--- src/rtl/phy_rx_pkg.sv ---
// Shared symbols, lane FSM encodings and the control-symbol classifier
// for the two-lane RX link controller.
package phy_rx_pkg;

  localparam logic [7:0] COM = 8'hBC;
  localparam logic [7:0] IDL = 8'h7C;

  localparam int LOCK_CNT = 4;
  localparam int LOSS_CNT = 4;

  localparam int LOCK_W = $clog2(LOCK_CNT + 1);
  localparam int LOSS_W = $clog2(LOSS_CNT + 1);

  // Lane state encodings, kept as plain constants for legacy tools.
  localparam logic [1:0] HUNT    = 2'd0;
  localparam logic [1:0] LOCKING = 2'd1;
  localparam logic [1:0] LOCKED  = 2'd2;

  typedef logic [1:0] lane_state_t;

  // Control symbols are stripped from the data stream.
  function automatic logic is_ctrl(input logic [7:0] b);
    return (b == COM) || (b == IDL);
  endfunction

endpackage

--- src/rtl/phy_rx_lane_lock.sv ---
// Per-lane comma-lock FSM: counts consecutive COM symbols on qualified
// cycles and reports lock once LOCK_CNT have been seen in a row.
module phy_rx_lane_lock
  import phy_rx_pkg::*;
(
  input  logic       clk,
  input  logic       reset,
  input  logic [7:0] rx_byte,
  input  logic       step,
  input  logic       force_hunt,
  output logic       lock
);

  localparam logic [LOCK_W-1:0] LOCK_TARGET = LOCK_W'(LOCK_CNT);
  localparam logic [LOCK_W-1:0] CNT_ONE     = LOCK_W'(1);

  lane_state_t       state_reg;
  logic [LOCK_W-1:0] cnt_reg;
  logic [LOCK_W-1:0] cnt_inc;
  logic              is_com;

  assign is_com  = (rx_byte == COM);
  // Saturating increment so the counter can never wrap.
  assign cnt_inc = (cnt_reg == LOCK_TARGET) ? cnt_reg : cnt_reg + CNT_ONE;

  // Lane state and lock counter; a global loss event overrides stepping.
  always_ff @(posedge clk) begin
    if (!reset) begin
      state_reg <= HUNT;
      cnt_reg   <= '0;
    end else if (force_hunt) begin
      state_reg <= HUNT;
      cnt_reg   <= '0;
    end else if (step) begin
      case (state_reg)
        HUNT: begin
          if (is_com) begin
            cnt_reg   <= CNT_ONE;
            state_reg <= (CNT_ONE == LOCK_TARGET) ? LOCKED : LOCKING;
          end
        end
        LOCKING: begin
          if (is_com) begin
            cnt_reg <= cnt_inc;
            if (cnt_inc == LOCK_TARGET) begin
              state_reg <= LOCKED;
            end
          end else begin
            cnt_reg   <= '0;
            state_reg <= HUNT;
          end
        end
        LOCKED: begin
          state_reg <= LOCKED;
        end
        default: begin
          state_reg <= HUNT;
          cnt_reg   <= '0;
        end
      endcase
    end
  end

  assign lock = (state_reg == LOCKED);

endmodule

--- src/rtl/phy_rx_sync_ctrl.sv ---
// Two-lane RX link controller: per-lane comma lock, link-active
// detection, 16-bit word merge with control stripping and loss-of-lock.
module phy_rx_sync_ctrl
  import phy_rx_pkg::*;
(
  input  logic        clk,
  input  logic        reset,
  input  logic        enable,
  input  logic [7:0]  rx_byte_0,
  input  logic [7:0]  rx_byte_1,
  input  logic        rx_valid,
  output logic [15:0] data_out,
  output logic        valid_out,
  output logic        active,
  output logic [1:0]  lock,
  output logic        err_mismatch
);

  localparam logic [LOSS_W-1:0] LOSS_LAST = LOSS_W'(LOSS_CNT - 1);
  localparam logic [LOSS_W-1:0] LOSS_ONE  = LOSS_W'(1);

  logic [7:0]        lane_byte [2];
  logic              step;
  logic              ctrl_0;
  logic              ctrl_1;
  logic              both_data;
  logic              mismatch;
  logic              loss_last;
  logic              force_hunt;
  logic [LOSS_W-1:0] loss_cnt_reg;
  logic [15:0]       data_reg;
  logic              valid_reg;
  logic              err_reg;

  assign lane_byte[0] = rx_byte_0;
  assign lane_byte[1] = rx_byte_1;
  assign step         = enable & rx_valid;

  genvar gi;
  generate
    for (gi = 0; gi < 2; gi++) begin : g_lane
      phy_rx_lane_lock u_lane (
        .clk        (clk),
        .reset      (reset),
        .rx_byte    (lane_byte[gi]),
        .step       (step),
        .force_hunt (force_hunt),
        .lock       (lock[gi])
      );
    end
  endgenerate

  // Lock bits are registered, so active is low during the cycle in which
  // it first rises and those bytes are never forwarded.
  assign active = lock[0] & lock[1];

  assign ctrl_0     = is_ctrl(rx_byte_0);
  assign ctrl_1     = is_ctrl(rx_byte_1);
  assign both_data  = !ctrl_0 && !ctrl_1;
  assign mismatch   = ctrl_0 ^ ctrl_1;
  assign loss_last  = (loss_cnt_reg == LOSS_LAST);
  assign force_hunt = active && step && mismatch && loss_last;

  // Word merge, mismatch pulse and loss counter on qualified active cycles.
  always_ff @(posedge clk) begin
    if (!reset) begin
      data_reg     <= '0;
      valid_reg    <= 1'b0;
      err_reg      <= 1'b0;
      loss_cnt_reg <= '0;
    end else begin
      valid_reg <= 1'b0;
      err_reg   <= 1'b0;
      if (step && active) begin
        if (both_data) begin
          data_reg     <= {rx_byte_1, rx_byte_0};
          valid_reg    <= 1'b1;
          loss_cnt_reg <= '0;
        end else if (mismatch) begin
          err_reg      <= 1'b1;
          loss_cnt_reg <= loss_last ? '0 : loss_cnt_reg + LOSS_ONE;
        end else begin
          loss_cnt_reg <= '0;
        end
      end
    end
  end

  // Pulses are suppressed immediately while the controller is paused.
  assign data_out     = data_reg;
  assign valid_out    = valid_reg & enable;
  assign err_mismatch = err_reg & enable;

endmodule
--- config.mk ---
export PLATFORM = ihp-sg13g2
export DESIGN_NAME = phy_rx_sync_ctrl
export DESIGN_NICKNAME = d
export VERILOG_FILES = /design/src/rtl/phy_rx_pkg.sv /design/src/rtl/phy_rx_lane_lock.sv /design/src/rtl/phy_rx_sync_ctrl.sv
export SDC_FILE = /design/constraint.sdc
export NUM_CORES = 1
export LEC_CHECK = 0
export BUFFER_PORTS_ARGS = -buffer_cell sg13g2_buf_2
export CORE_MARGIN = 20
export CORE_UTILIZATION = 48
export CTS_CLUSTER_SIZE = 6
export DETAILED_ROUTE_END_ITERATION = 10
export GPL_TIMING_DRIVEN = 0
export HOLD_SLACK_MARGIN = 0.02
export PLACE_DENSITY = 0.84
export SETUP_SLACK_MARGIN = 0.5
export SLEW_MARGIN = 20
export SYNTH_ARGS = -nofsm -noshare
export SYNTH_HDL_FRONTEND = slang
export SYNTH_SLANG_ARGS = --single-unit
--- constraint.sdc ---
create_clock -name clk -period 1.8 [get_ports clk]
set_clock_uncertainty 0.2 [all_clocks]
set_input_delay 0 -clock clk [delete_from_list [all_inputs] [get_ports clk]]
set_output_delay 0 -clock clk [all_outputs]
set_load 0.03 [all_outputs]
Word-level counts from Yosys, hierarchy flattened
Cells that the tools add are included.
{"block": "totals", "ram_bits": 0, "latch_bits": 0, "reg_bits": 31, "romBits": 0, "n_memories": 0, "output_inout_bits": 21}
{"block": "op_classes", "div_mod_pow": 0, "addsub": 3, "magnitude_cmp": 0, "n_mux": 21, "shift": 0, "n_mul": 0, "eq_ne": 17, "reduce_logical": 18, "n_bitwise": 9}
{"op": "$mux W3", "n": 9}
{"op": "$pmux W3 S3", "n": 2}
{"op": "$eq A8 B7 Y1 const B", "n": 2}
{"op": "$eq A8 B8 Y1 const B", "n": 2}
{"op": "$eq A3 B3 Y1 const B", "n": 4}
{"op": "$mux W2", "n": 6}
{"op": "$pmux W2 S3", "n": 2}
{"op": "$reduce_and A3 Y1", "n": 4}
{"op": "$add A3 B1 Y3 const B", "n": 3}
{"op": "$ne A3 B2 Y1 const B", "n": 2}
{"op": "$and A1 B1 Y1", "n": 4}
{"op": "$eq A2 B1 Y1 const B", "n": 2}
{"op": "$eq A2 B2 Y1 const B", "n": 2}
{"op": "$logic_and A1 B1 Y1", "n": 4}
{"op": "$logic_not A2 Y1", "n": 2}
{"op": "$ne A2 B2 Y1 const B", "n": 2}
{"op": "$not A1 Y1", "n": 4}
{"op": "$reduce_and A2 Y1", "n": 2}
{"op": "$eq A3 B2 Y1 const B", "n": 1}
{"op": "$reduce_or A3 Y1", "n": 1}
{"op": "$logic_not A1 Y1", "n": 2}
{"op": "$logic_or A1 B1 Y1", "n": 2}
{"op": "$mux W1", "n": 2}
{"op": "$reduce_or A2 Y1", "n": 1}
{"op": "$xor A1 B1 Y1", "n": 1}

Depth between registers and ports, before layout
{"block": "logic_depth", "ltp_word": 6, "ltp_mapped": 7, "depth_no_buf": 6}

Modules after synthesis
Synthesis repeated with hierarchy kept, for this count alone.
{"block": "unflattened", "cells_unflattened": 203, "area_unflattened_um2": 3295.0}
{"mod": "phy_rx_sync_ctrl", "seq_area_each_um2": 1028.8, "instances": 1, "area_each_um2": 1995.8, "cells_per_inst": 109}
{"mod": "phy_rx_lane_lock", "seq_area_each_um2": 244.9, "instances": 2, "area_each_um2": 649.6, "cells_per_inst": 47}

Least setup slack after synthesis
No wires, ideal clock.
{"block": "synth_timing", "kind": "reg-to-reg", "startpoint": "reg g_lane[1].u_lane.state_reg[0]", "endpoint": "reg data_reg[0] (netlist: data_out[0])", "stages_incl_launch_ff": 8, "path_slack_ps": 401, "t_required_ps": 1468, "n_path_buf": 1, "period_less_slack_ps": 1399, "t_arrival_ps": 1067, "path_cell_list": "dfrbpq_1 nand2b_2 inv_2 nand3_1 nor3_2 buf_8 nand2b_1 a21oi_2"}
{"block": "synth_between", "elab_chain_len": 4}
{"element": "start, declared", "line": "phy_rx_lane_lock.sv:17", "rtl": "lane_state_t state_reg;"}
{"element": "start signal, assigned", "line": "phy_rx_lane_lock.sv:39", "rtl": "state_reg <= (CNT_ONE == LOCK_TARGET) ? LOCKED : LOCKING;"}
{"element": "$eq A2 B2 Y1", "line": "phy_rx_lane_lock.sv:64", "rtl": "assign lock = (state_reg == LOCKED);"}
{"element": "named net g_lane[1].u_lane.lock", "line": "phy_rx_lane_lock.sv:11", "rtl": "output logic lock"}
{"element": "$and A1 B1 Y1", "line": "phy_rx_sync_ctrl.sv:55", "rtl": "assign active = lock[0] & lock[1];"}
{"element": "$logic_and A1 B1 Y1", "line": "phy_rx_sync_ctrl.sv:74", "rtl": "if (step && active) begin"}
{"element": "$reduce_and A2 Y1 (no line)"}
{"element": "end signal, assigned", "line": "phy_rx_sync_ctrl.sv:76", "rtl": "data_reg <= {rx_byte_1, rx_byte_0};"}
{"element": "end, declared", "line": "phy_rx_sync_ctrl.sv:31", "rtl": "logic [15:0] data_reg;"}
The timed path passes the listed nets, and every way through them passes these cells.
A chain may end at the register's enable or synchronous reset.

Final worst setup path
{"block": "layout_timing", "startpoint": "reg g_lane[1].u_lane.state_reg[1]", "endpoint": "reg data_reg[14] (netlist: data_out[14])"}
The elaborated chain is that of the path after synthesis.

==> flow_metrics.tcl <==
set metrics [dict create \
    vias 2116 \
    hold_end "g_lane[0].u_lane.state_reg[0]$_SDFFE_PP0P_" \
    syn_avg_cell_area_sq_um 16.3 \
    fill_cells 235 \
    timing.rr.end "data_out[14]$_SDFFE_PN0P_" \
    ff2ff_setup_slack_ps 340 \
    p_per_area_nw_per_um2 286 \
    track_usage 0.0733 \
    nWellTaps 0 \
    first_pass_iters 4 \
    grt_overflow 0 \
    r2r-start "g_lane[1].u_lane.state_reg[1]$_SDFFE_PP0P_" \
    grt_pass1_vias 1811 \
    die_h_microns 123 \
    final_common_cell "buf_2" \
    drv_cap 0 \
    fmax_mhz 683 \
    hold_viol_final 0 \
    path_class "reg -> reg" \
    cp.arrival_ps 1360 \
    synthesis.area_sq_um 3290 \
    yosys.area_share.simple 0.299 \
    wl_per_cell_microns 29.7 \
    io_buffers 40 \
    yosysSeqAreaShare 0.462 \
    cts_tree "done" \
    place_congestion 0.524 \
    seq_area_sq_um 1520 \
    cts_made_buffers 9 \
    grt_max_degree 9 \
    finalSetupViolCount 0 \
    fin_crit_ps 1460 \
    routed_wl_mm 10.3 \
    final_cell_area_sq_um 5080 \
    start_util 0.501 \
    cts-root-buf "buf_4" \
    dp_hpwl_mm 4.78 \
    vias_per_cell 6.12 \
    ant_nets 0 \
    clk_pin_slew_ps 40 \
    syn-instance-count 201 \
    syn2layout_area_growth_pct 54.6 \
    io_pins 41 \
    dr_wl_metal4_microns 965 \
    fin_util 0.775 \
    placed_area_sq_um 3920 \
    drv_fanout 0 \
    hold_path_class "in -> reg" \
    nets 362 \
    required_ps 1700 \
    synth-compound-area-share 0.146 \
    p_leak_nw 144 \
    drt_iter0_markers 238 \
    htreeDepth 3 \
    metal2_length_mm 5.49 \
    rr_worst_depth 9 \
    ys_types 31 \
    multi_input_area_sq_um 1640 \
    grt_first_pass_wirelength_mm 12.2 \
    yosysWarnings 1 \
    postSynthRegisterBits 31 \
    synth_xor_area_frac 0.0133 \
    dieWidth_microns 123 \
    clk_latency_ps 220 \
    n_antenna_cell 0 \
    drive_gt1_frac 0.353 \
    core_sq_um 6550 \
    placementRows 21 \
    clock-sinks 31 \
    setup.worst_path.end_class "flop" \
    synth_comb_area_leader "simple AND/OR/NAND/NOR gates" \
    grt_setup_unrepaired "yes" \
    antenna_found_initial 0 \
    wl_metal3_mm 3.81 \
    slew_violations 0 \
    relSlewSlack 0.909 \
    route.detailed.drc 0 \
    clk_path_buf_depth 2 \
    status "completed" \
    cp-start-kind "flop" \
    synth.area.mux_share 0.0221 \
    worst_pin_slew_ps 228 \
    ir_worst_vdd_mv 2.48 \
    final_cell_mix "buf_2 (46), tiehi (31), buf_1 (28), dfrbpq_1 (28), nand2b_1 (25)" \
    hold_depth 6 \
    die_area_sq_um 15100 \
    min-delay-start "rx_valid" \
    final.period_utilization 0.813 \
    largest_register_ffs 16 \
    critical_path.max_fanout 5 \
]
## worst max path at each step
| stage | from | depth (start not counted) | end | slack, ps |
|---|---|---|---|---|
| 6_report | g_lane[1].u_lane.state_reg[1]$_SDFFE_PP0P_ | 9 | data_out[14]$_SDFFE_PN0P_ | 340 |
| 5_1_grt | g_lane[1].u_lane.state_reg[1]$_SDFFE_PP0P_ | 9 | data_out[0]$_SDFFE_PN0P_ | 280 |
| 4_1_cts | g_lane[1].u_lane.state_reg[0]$_SDFFE_PP0P_ | 9 | data_out[15]$_SDFFE_PN0P_ | 420 |
| 3_5_place_dp | g_lane[0].u_lane.state_reg[0]$_SDFFE_PP0P_ | 8 | data_out[15]$_SDFFE_PN0P_ | -10 |
| 3_3_place_gp | g_lane[0].u_lane.state_reg[0]$_SDFFE_PP0P_ | 7 | data_out[13]$_SDFFE_PN0P_ | 230 |
| 2_1_floorplan | g_lane[0].u_lane.state_reg[0]$_SDFFE_PP0P_ | 7 | data_out[0]$_SDFFE_PN0P_ | 440 |
## kinds of logic (layout without fill, tap and decap cells)
kind of cell,count (synthesis),after routing
compound gates,42,42
xor+xnor,3,3
buf+inv,17,132
flops,31,31
mux,4,4
other cells,1,31
simple gates,103,103
## final cells by class
cell class | count | share of cell area
clock buffer | 14 | 0.0329
clock inverter | 1 | 0.00107
tie | 31 | 0.0443
sequential | 31 | 0.300
buffer | 9 | 0.0393
timing repair buffer | 100 | 0.249
multi-input combinational | 152 | 0.323
inverter | 8 | 0.0100
## report_power, final
group	internal, mW	switching (mW)
Combinational	0.0511	0.0520
Clock	0.216	0.205
Sequential	0.929	0.000140
## timing repair
item	in CTS	in global routing
setup buffers	16	12
hold buffers	15	10
endpoints found under the hold margin	30	12
setup endpoints to repair	26	31
pin swaps	6	11
resized for setup	17	29
## through the flow
stage	total power, mW	hold slack (ps)	std cells	setup WS, ps	TNS (ps)
2_1_floorplan	0.970	-114	231	443	0
3_3_place_gp	0.996	-21.9	271	235	0
3_5_place_dp	0.999	-18.0	278	-9.57	-10.6
4_1_cts	1.41	-251	324	423	0
5_1_grt	1.49	35.1	346	280	0
6_report	1.45	49.7	346	336	0
## layer usage
metal	vias up	GRT usage	share of wire
Metal1	953	-	-
Metal4	0	0.000618	0.094
Metal3	143	0.102	0.37
Metal5	-	0	0
Metal2	1020	0.203	0.53
## critical path: stages (launching register included)
cell,delay [ps]
dfrbpq_1,240
nand2b_2,100
inv_2,50
nand3_1,150
nor3_2,150
buf_8,140
buf_16,80
buf_1,100
nand2_2,70
a21oi_2,80
## Yosys cell counts, drive strengths merged
master,n,share of area
and2,5,0.014
inv,8,0.015
a21o,4,0.015
a22oi,4,0.013
o21ai,5,0.014
nand3,4,0.011
nor3,8,0.024
nand2b,29,0.083
buf,9,0.040
mux2,4,0.022
dfrbpq,31,0.46
or2,1,0.0033
nor4,6,0.027
nor2,9,0.020
a21oi,29,0.10
nand3b,2,0.0077
nand4,2,0.0066
xnor2,3,0.013
nor2b,4,0.011
nand2,33,0.091
tiehi,1,0.0022
Note: power is estimated with default switching activity, not from simulation.
